[config.mk]
export PLATFORM = ihp-sg13g2
export DESIGN_NAME = mem_arbiter_flat
export DESIGN_NICKNAME = d
export VERILOG_FILES = /design/src/rtl/cpu_types_pkg.sv /design/src/rtl/mem_arbiter_if.sv /design/src/rtl/mem_arbiter.sv /design/src/flat_wrapper.sv
export SDC_FILE = /design/constraint.sdc
export NUM_CORES = 1
export LEC_CHECK = 0
export BUFFER_PORTS_ARGS = -buffer_cell sg13g2_buf_2
export CORE_MARGIN = 24
export CORE_UTILIZATION = 27
export DETAILED_ROUTE_END_ITERATION = 16
export PLACE_DENSITY = 0.93
export SLEW_MARGIN = 20
export SYNTH_ARGS = -nofsm -noshare
export SYNTH_HDL_FRONTEND = slang
export SYNTH_SLANG_ARGS = --single-unit
export TNS_END_PERCENT = 100
[constraint.sdc]
create_clock -name CLK -period 1.1 [get_ports CLK]
set_input_delay 0 -clock CLK [delete_from_list [all_inputs] [get_ports CLK]]
set_output_delay 0 -clock CLK [all_outputs]
set_load 0.005 [all_outputs]
[src/rtl/cpu_types_pkg.sv]
// Shared CPU memory-side types: RAM status codes and arbiter FSM states.
package cpu_types_pkg;

  typedef enum logic [1:0] {
    FREE   = 2'd0,
    BUSY   = 2'd1,
    ACCESS = 2'd2,
    ERROR  = 2'd3
  } ramstate_t;

  typedef enum logic [1:0] {
    IDLE  = 2'd0,
    GNT_D = 2'd1,
    GNT_I = 2'd2
  } arb_state_t;

endpackage

[src/rtl/mem_arbiter_if.sv]
// Bundle of CPU-side fetch/data requests and the single RAM port behind the arbiter.
interface mem_arbiter_if
  import cpu_types_pkg::*;
#(
  parameter int unsigned ADDR_W = 32,
  parameter int unsigned DATA_W = 32
);
  // instruction fetch path
  logic              iREN;
  logic [ADDR_W-1:0] iaddr;
  logic              iwait;
  logic [DATA_W-1:0] iload;
  // data path
  logic              dREN;
  logic              dWEN;
  logic [ADDR_W-1:0] daddr;
  logic [DATA_W-1:0] dstore;
  logic              dwait;
  logic [DATA_W-1:0] dload;
  // RAM port
  logic              ramREN;
  logic              ramWEN;
  logic [ADDR_W-1:0] ramaddr;
  logic [DATA_W-1:0] ramstore;
  logic [DATA_W-1:0] ramload;
  ramstate_t         ramstate;

  modport slave (
    input  iREN, iaddr, dREN, dWEN, daddr, dstore, ramload, ramstate,
    output iwait, iload, dwait, dload, ramREN, ramWEN, ramaddr, ramstore
  );

  modport master (
    output iREN, iaddr, dREN, dWEN, daddr, dstore, ramload, ramstate,
    input  iwait, iload, dwait, dload, ramREN, ramWEN, ramaddr, ramstore
  );
endinterface

[src/rtl/mem_arbiter.sv]
// Single-port RAM arbiter: data requests win, but instruction fetch is forced
// after MAX_DSTREAK consecutive data completions while a fetch is pending.
module mem_arbiter
  import cpu_types_pkg::*;
#(
  parameter int unsigned ADDR_W      = 32,
  parameter int unsigned DATA_W      = 32,
  parameter int unsigned MAX_DSTREAK = 4
) (
  input  logic          CLK,
  input  logic          nRST,
  mem_arbiter_if.slave  bus
);

  localparam int unsigned STREAK_W = $clog2(MAX_DSTREAK + 1);
  localparam logic [STREAK_W-1:0] STREAK_MAX = STREAK_W'(MAX_DSTREAK);

  arb_state_t          state;
  logic [STREAK_W-1:0] dstreak;
  logic                d_req;
  logic                d_done;
  logic                i_done;
  logic                force_i;

  always_comb begin
    d_req   = bus.dREN | bus.dWEN;
    d_done  = (state == GNT_D) && d_req && (bus.ramstate == ACCESS);
    i_done  = (state == GNT_I) && bus.iREN && (bus.ramstate == ACCESS);
    force_i = bus.iREN && (dstreak == STREAK_MAX);
  end

  // State register with arbitration and saturating starvation counter.
  always_ff @(posedge CLK) begin
    if (!nRST) begin
      state   <= IDLE;
      dstreak <= '0;
    end else begin
      case (state)
        IDLE: begin
          if (d_req && !force_i)  state <= GNT_D;
          else if (bus.iREN)      state <= GNT_I;
          else                    state <= IDLE;
        end
        GNT_D: begin
          // abort and completion both return to IDLE; ERROR keeps retrying
          if (!d_req || d_done)   state <= IDLE;
        end
        GNT_I: begin
          if (!bus.iREN || i_done) state <= IDLE;
        end
        default: state <= IDLE;
      endcase

      if (!bus.iREN || i_done)
        dstreak <= '0;
      else if (d_done && (dstreak != STREAK_MAX))
        dstreak <= dstreak + STREAK_W'(1);
    end
  end

  // Combinational RAM drive and wait/load returns from state plus inputs.
  always_comb begin
    bus.ramREN   = 1'b0;
    bus.ramWEN   = 1'b0;
    bus.ramaddr  = '0;
    bus.ramstore = '0;
    bus.iwait    = 1'b1;
    bus.dwait    = 1'b1;
    bus.iload    = DATA_W'(bus.ramload);
    bus.dload    = DATA_W'(bus.ramload);
    case (state)
      GNT_D: begin
        bus.ramaddr  = ADDR_W'(bus.daddr);
        bus.ramstore = DATA_W'(bus.dstore);
        bus.ramREN   = bus.dREN;
        bus.ramWEN   = bus.dWEN;
        bus.dwait    = !d_done;
      end
      GNT_I: begin
        bus.ramaddr  = ADDR_W'(bus.iaddr);
        bus.ramREN   = bus.iREN;
        bus.iwait    = !i_done;
      end
      default: ;
    endcase
  end

endmodule

[src/flat_wrapper.sv]
// flat-port wrapper written by rule: the top's interface ports become plain ports
module mem_arbiter_flat import cpu_types_pkg::*;
#(
  parameter int unsigned ADDR_W      = 32,
  parameter int unsigned DATA_W      = 32,
  parameter int unsigned MAX_DSTREAK = 4
)
  (CLK, nRST, bus_iREN, bus_iaddr, bus_dREN, bus_dWEN, bus_daddr, bus_dstore, bus_ramload, bus_ramstate, bus_iwait, bus_iload, bus_dwait, bus_dload, bus_ramREN, bus_ramWEN, bus_ramaddr, bus_ramstore);
  mem_arbiter_if #(.ADDR_W(ADDR_W), .DATA_W(DATA_W)) bus_i ();
  input  logic CLK;
  input  logic nRST;
  input wire logic [$bits(bus_i.iREN)-1:0] bus_iREN;
  input wire logic [$bits(bus_i.iaddr)-1:0] bus_iaddr;
  input wire logic [$bits(bus_i.dREN)-1:0] bus_dREN;
  input wire logic [$bits(bus_i.dWEN)-1:0] bus_dWEN;
  input wire logic [$bits(bus_i.daddr)-1:0] bus_daddr;
  input wire logic [$bits(bus_i.dstore)-1:0] bus_dstore;
  input wire logic [$bits(bus_i.ramload)-1:0] bus_ramload;
  input wire logic [$bits(bus_i.ramstate)-1:0] bus_ramstate;
  output wire logic [$bits(bus_i.iwait)-1:0] bus_iwait;
  output wire logic [$bits(bus_i.iload)-1:0] bus_iload;
  output wire logic [$bits(bus_i.dwait)-1:0] bus_dwait;
  output wire logic [$bits(bus_i.dload)-1:0] bus_dload;
  output wire logic [$bits(bus_i.ramREN)-1:0] bus_ramREN;
  output wire logic [$bits(bus_i.ramWEN)-1:0] bus_ramWEN;
  output wire logic [$bits(bus_i.ramaddr)-1:0] bus_ramaddr;
  output wire logic [$bits(bus_i.ramstore)-1:0] bus_ramstore;
  assign bus_i.iREN = bus_iREN;
  assign bus_i.iaddr = bus_iaddr;
  assign bus_i.dREN = bus_dREN;
  assign bus_i.dWEN = bus_dWEN;
  assign bus_i.daddr = bus_daddr;
  assign bus_i.dstore = bus_dstore;
  assign bus_i.ramload = bus_ramload;
  assign bus_i.ramstate = bus_ramstate;
  assign bus_iwait = bus_i.iwait;
  assign bus_iload = bus_i.iload;
  assign bus_dwait = bus_i.dwait;
  assign bus_dload = bus_i.dload;
  assign bus_ramREN = bus_i.ramREN;
  assign bus_ramWEN = bus_i.ramWEN;
  assign bus_ramaddr = bus_i.ramaddr;
  assign bus_ramstore = bus_i.ramstore;
  mem_arbiter #(.ADDR_W(ADDR_W), .DATA_W(DATA_W), .MAX_DSTREAK(MAX_DSTREAK)) u_core (.CLK(CLK), .nRST(nRST), .bus(bus_i));
endmodule
==> run metrics, run 1 <==
CP Max Fanout=8; initial antenna violation count=0; Final Hold Fails=0; proportion of layout cells with a drive suffix above 1=a little under three fifths; CP peak stage delay=0.22 ns; GP Congestion=between 0.6 and 0.7; die area=roughly 18000 um^2; status=complete, no violations; Root Driver=buf_4; CP cell instances=nor2b_1 > buf_2 > buf_2 > a22oi_1 > inv_1 > buf_2; number of cell rows=21; IR drop worst, VDD=between 3 and 4 mV; RSZ-0062 raised after global routing=no; MaxCap Viol Count=0; worst skew pair latency=between 0.15 and 0.2 ns; multiplexer area fraction after synthesis=less than 1%; HP Class=input port to output pin; CTS tree=built; Starting Density=~29%; warnings from Yosys=1; register-to-register setup slack=approximately 0.19 ns; pin slew with the least headroom to its limit=around 0.13 ns; DR vias/cell=between 4 and 5; most frequent cells in the layout=buf_2 (180), a22oi_1 (34), inv_1 (34); Tap Count=0; I/O Buffers=170; vias in the first global route=1611; global-route wire length before repair=about 13000 um; Rel. slew slack=roughly 95%; fin crit share=92.6%; CP startpoint kind=flop; Metal4 Routed Length=between 200 and 300 um; Max clock buf depth=2; min cycle time layout=approximately 1 ns; pins over their fanout limit=0; Simple-Gate Fraction of Synth Area=about 25%; ANT cells=0; Die Wd=133 um; Mapped Area=around 2000 um^2; Top Ports=267; Metal3 WL=between 3000 and 4000 um; area of the multi-input gates=949 um^2; compound-gate portion of the synthesized area=approximately 22%; Avg WL per Cell=between 20 and 30 um; setup TNS=0 ns; gr usage total=under 10%; DRC viols=0; Final nets=between 400 and 500; top layer in use=Metal4; leak pwr=244 nW; max-slew violation count=0; Post-Syn Instances=210; Reg2Reg Depth=5; most common cell after layout, fill and taps aside=buf_2; H-Tree Depth=1; xor and xnor area share after synthesis=0.742%; hpwl dp=~9300 um; Die Ht=~130 um; pin count of the biggest net entering global routing=9; crit end category=output pin; Remaining Overflow, GRT=0; register area=around 240 um^2; final setup fails=0; Setup Skew=~0.0027 ns; DRT iter0 DRCs=between 90 and 100; fin area=3170 um^2; Crit-path slowest cell=dfrbpq_1; clk sink count=5; CP Data Arrival Time=about 1 ns; wl on Metal2=roughly 6200 um; 1st-pass router iterations=6; sequential share of the synthesized area=12.5%; syn_area_per_cell=~9.3 um^2; Hold-fix buffers, CTS=0; #FFs+latches synth=5; via count=about 1600; clock transition at the registers of the reported paths=around 0.030 ns; Cell Pwr Density=approximately 270 nW/um^2; CP required=between 1 and 1.5 ns; CTS Buf Count=3; crit-path most repeated cell=buf_2; Final ANT Viol Nets=0; synth-to-layout area growth=62.0%; Fillers=about 440; critical path class=flop to output pin; final wirelength=9980 um; synth unique cells=23; largest family of logic cells by synthesized area=buffers and inverters; Cell Area, Placed=~3100 um^2; fmax=982 MHz; Placeable Area=6740 um^2; Hold Path Stages=0
-- per-stage QoR --
stage          worst slack [ns]  cells  power (mW)  utilization [%]  hold WS, ns
2_1_floorplan             0.218    214       0.482                -       0.0305
3_3_place_gp              0.182    329       0.702             46.1    0.0000273
3_5_place_dp              0.187    329       0.713             46.1    0.0000273
4_1_cts                  0.0110    333       0.868             46.8    0.0000273
5_1_grt                 0.00394    333       0.922             47.0    0.0000539
6_report                 0.0812    333       0.866             47.0   0.00000607
-- synthesized netlist by cell type (all sizes together) --
library cell  count  area (um^2)
dfrbpq            5          245
mux2              1         18.1
a21o              1         12.7
or2               2         18.1
o21ai             1         9.07
a21oi             4         36.3
or3               2         25.4
xor2              1         14.5
nand4             1         10.9
buf              76          577
nand2b            2         18.1
nand3             2         18.1
nor2b             5         52.6
nor2              2         14.5
nand2             3         21.8
a22oi            34          369
tiehi             1         7.26
nor3              1         9.07
inv              33          180
and2             33          299
-- routing by layer --
metal / track usage, % / up-vias
Metal5: 0 / -
Metal4: 0.338 / 0
Metal3: 8.75 / 41
Metal2: 20.2 / 717
Metal1: - / 849
-- critical path: cells and delay by family (launching register included) --
kind,cells,cell delay (ns)
simple gates,1,0.15
buf+inv,4,0.42
compound gates,1,0.08
flops,1,0.22
-- logic make-up after synthesis --
group	after synthesis
xor gates and xnor gates	1
DFF	5
buffers and inverters	109
other	1
AOI/OAI and AO/OA	40
muxes	1
and+or+nand+nor	53
-- flip-flops by register name, summed over array words and instances, names as in the netlist --
register,cells
u_core.dstreak,3
u_core.state,2
-- what timing repair did --
action,4_1_cts,5_1_grt
setup buffers,0,0
resized for setup,0,9
setup endpoints to repair,0,49
-- cell type report --
| class | count | share of cell area (%) |
|---|---|---|
| clock buffer | 3 | 1.37 |
| clock inverter | 1 | 0.172 |
| inverter | 33 | 5.66 |
| multi-input combinational | 95 | 29.9 |
| sequential | 5 | 7.72 |
| tie | 5 | 1.14 |
| timing repair buffer | 191 | 54.0 |
-- where the power goes --
group	internal, mW	switching, mW	total (mW)
clock network	0.102	0.0511	0.153
registers	0.252	0.00283	0.255
logic	0.263	0.195	0.458
-- final timing paths --
path                   start              end
max reg2reg  u_core.state[1]  u_core.state[0]
min reg2reg  u_core.state[0]  u_core.state[1]
max          u_core.state[1]   bus_ramaddr[0]
min          bus_ramload[21]    bus_dload[21]
(Power assumes the default switching activity.)
==> run 2, diff against run 1 <==
- PLACE_DENSITY: 0.93 -> 0.84
==> run 2 against run 1 <==
Compared with the run above:
- register-to-register slack worse by 0.13 ns
- global-route usage down 0.41 points
- critical path depth down 1
- critical path type is now flop to flop
- highest routed layer is now Metal5
==> run metrics, run 2 (synthesis results as in run 1) <==
pre-CTS WS=0.129 ns (was 0.187 ns); Remaining Overflow, GRT=0 (unchanged); pin count of the biggest net entering global routing=9 (unchanged); gr usage total=6.56% (was 6.98%); synth-to-layout area growth=63.9% (was 62.0%); crit end category=flop (was output pin); area of the multi-input gates=953 um^2 (was 949 um^2); DRT iter0 DRCs=72 (was 91); initial antenna violation count=0 (unchanged); Tap Count=0 (unchanged); Metal3 WL=4110 um (was 3460 um); Setup Skew=0.00236 ns (was 0.00269 ns); Top Ports=267 (unchanged); fin crit share=94.9% (was 92.6%); proportion of layout cells with a drive suffix above 1=56.2% (was 55.6%); Final ANT Viol Nets=0 (unchanged); status=complete, no violations (unchanged); clk sink count=5 (unchanged); CP startpoint kind=flop (unchanged); ANT cells=0 (unchanged); 1st-pass router iterations=4 (was 6); critical path class=flop to flop (was flop to output pin); CTS tree=built (unchanged); most common cell after layout, fill and taps aside=buf_2 (unchanged); Die Wd=133 um (unchanged); Starting Density=29.0% (unchanged); clock transition at the registers of the reported paths=0.03 ns (about the same); IR drop worst, VDD=3.71 mV (was 3.23 mV); DRC viols=0 (unchanged); CTS Buf Count=3 (unchanged); setup ws final=0.0560 ns (was 0.0812 ns); Rel. slew slack=91.4% (was 94.8%); fmax=958 MHz (was 982 MHz); Fillers=437 (was 436); I/O Buffers=170 (unchanged); worst skew pair latency=0.16 ns (about the same); global-route wire length before repair=12500 um (was 13100 um); Metal4 Routed Length=171 um (was 280 um); Final nets=467 (was 469); Placeable Area=6740 um^2 (unchanged); min cycle time layout=1.04 ns (was 1.02 ns); pins over their fanout limit=0 (unchanged); HP Class=input port to output pin (unchanged); Final Hold Fails=0 (unchanged); number of cell rows=21 (unchanged); Regs by FF count=u_core.dstreak (3), u_core.state (2) (unchanged); GP Congestion=0.601 (was 0.617); leak pwr=242 nW (was 244 nW); most frequent cells in the layout=buf_2 (176), a22oi_1 (34), inv_1 (34) (was buf_2 (180), a22oi_1 (34), inv_1 (34)); Die Ht=133 um (unchanged); die area=17700 um^2 (unchanged); pin slew with the least headroom to its limit=0.214 ns (was 0.130 ns); max-slew violation count=0 (unchanged); MaxCap Viol Count=0 (unchanged); Cell Pwr Density=273 nW/um^2 (about the same); hold slack=0.00000640 ns (was 0.00000607 ns); final wirelength=9230 um (was 9980 um); CP Data Arrival Time=1.08 ns (was 1.02 ns); RSZ-0062 raised after global routing=yes (was no); register area=245 um^2 (unchanged); H-Tree Depth=1 (unchanged); Root Driver=buf_4 (unchanged); CP Max Fanout=5 (was 8); vias in the first global route=1631 (was 1611); hpwl dp=8470 um (was 9280 um); Total Power=0.875 mW (was 0.866 mW); Avg WL per Cell=27.9 um (was 30.0 um); DR vias/cell=4.84 (was 4.83); Max clock buf depth=2 (unchanged); via count=1601 (was 1607); wl on Metal2=4950 um (was 6240 um); CP required=1.14 ns (was 1.10 ns); Largest register FFs=3 (unchanged); Top reg by flops=u_core.dstreak (unchanged); final setup fails=0 (unchanged)
-- run 2: changes by cell type in the layout (fill, tap and decap cells not counted), moves of 2 or more --
cell	previous run	this run
buf_4	3	5
buf_1	11	8
buf_8	0	2
buf_2	180	176
-- run 2: what timing repair did --
| action | CTS | global route |
|---|---|---|
| hold buffers | 1 | 0 |
| pin swaps | 0 | 1 |
| endpoints found under the setup margin | 22 | 41 |
| endpoints found under the hold margin | 1 | 0 |
| gates resized for setup | 4 | 9 |
| setup buffers | 0 | 1 |
-- run 2: final timing paths --
| check | cells after the start | to | slack [ns] | startpoint |
|---|---|---|---|---|
| max | 5 | u_core.dstreak[0] | 0.06 | u_core.state[0] |
| min | 0 | bus_dload[15] | 0.000006 | bus_ramload[15] |
| max reg2reg | 5 | u_core.dstreak[0] | 0.06 | u_core.state[0] |
| min reg2reg | 1 | u_core.state[1] | 0.30 | u_core.state[0] |
-- run 2: stage by stage --
stage | cell area (um^2) | util (%) | instances | TNS, ns
after floorplan | 1990 | - | 214 | 0
after global placement | 3090 | 45.8 | 325 | 0
final | 3210 | 47.6 | 331 | 0
after detailed placement | 3090 | 45.8 | 325 | 0
after CTS | 3160 | 46.8 | 330 | 0
after global routing | 3210 | 47.6 | 331 | -0.0718
-- run 2: power breakdown --
group          total [mW]  internal, mW  switching, mW
Combinational       0.467         0.276          0.191
Clock               0.153         0.102         0.0508
Sequential          0.256         0.252        0.00340
-- run 2: final cells by class --
class                   count  area share, %
repair buffers            189           54.4
multi-input cells          95           29.7
flip-flops and latches      5           7.63
inverters                  33           5.60
clock buffers               3           1.36
tie cells                   5           1.13
clock inverters             1          0.170
-- run 2: critical path: stages, from the launching register on --
cell	delay, ns
dfrbpq_1	0.21
nor2b_2	0.17
buf_1	0.10
nand3_1	0.19
or3_1	0.20
a21oi_1	0.06
-- run 2: layer usage --
metal / GRT usage (%) / vias up / part of all wire (%)
Metal5: 0 / - / 0.032
Metal4: 0.390 / 2 / 1.9
Metal3: 10.7 / 50 / 45
Metal2: 15.8 / 705 / 54
Metal1: - / 844 / -
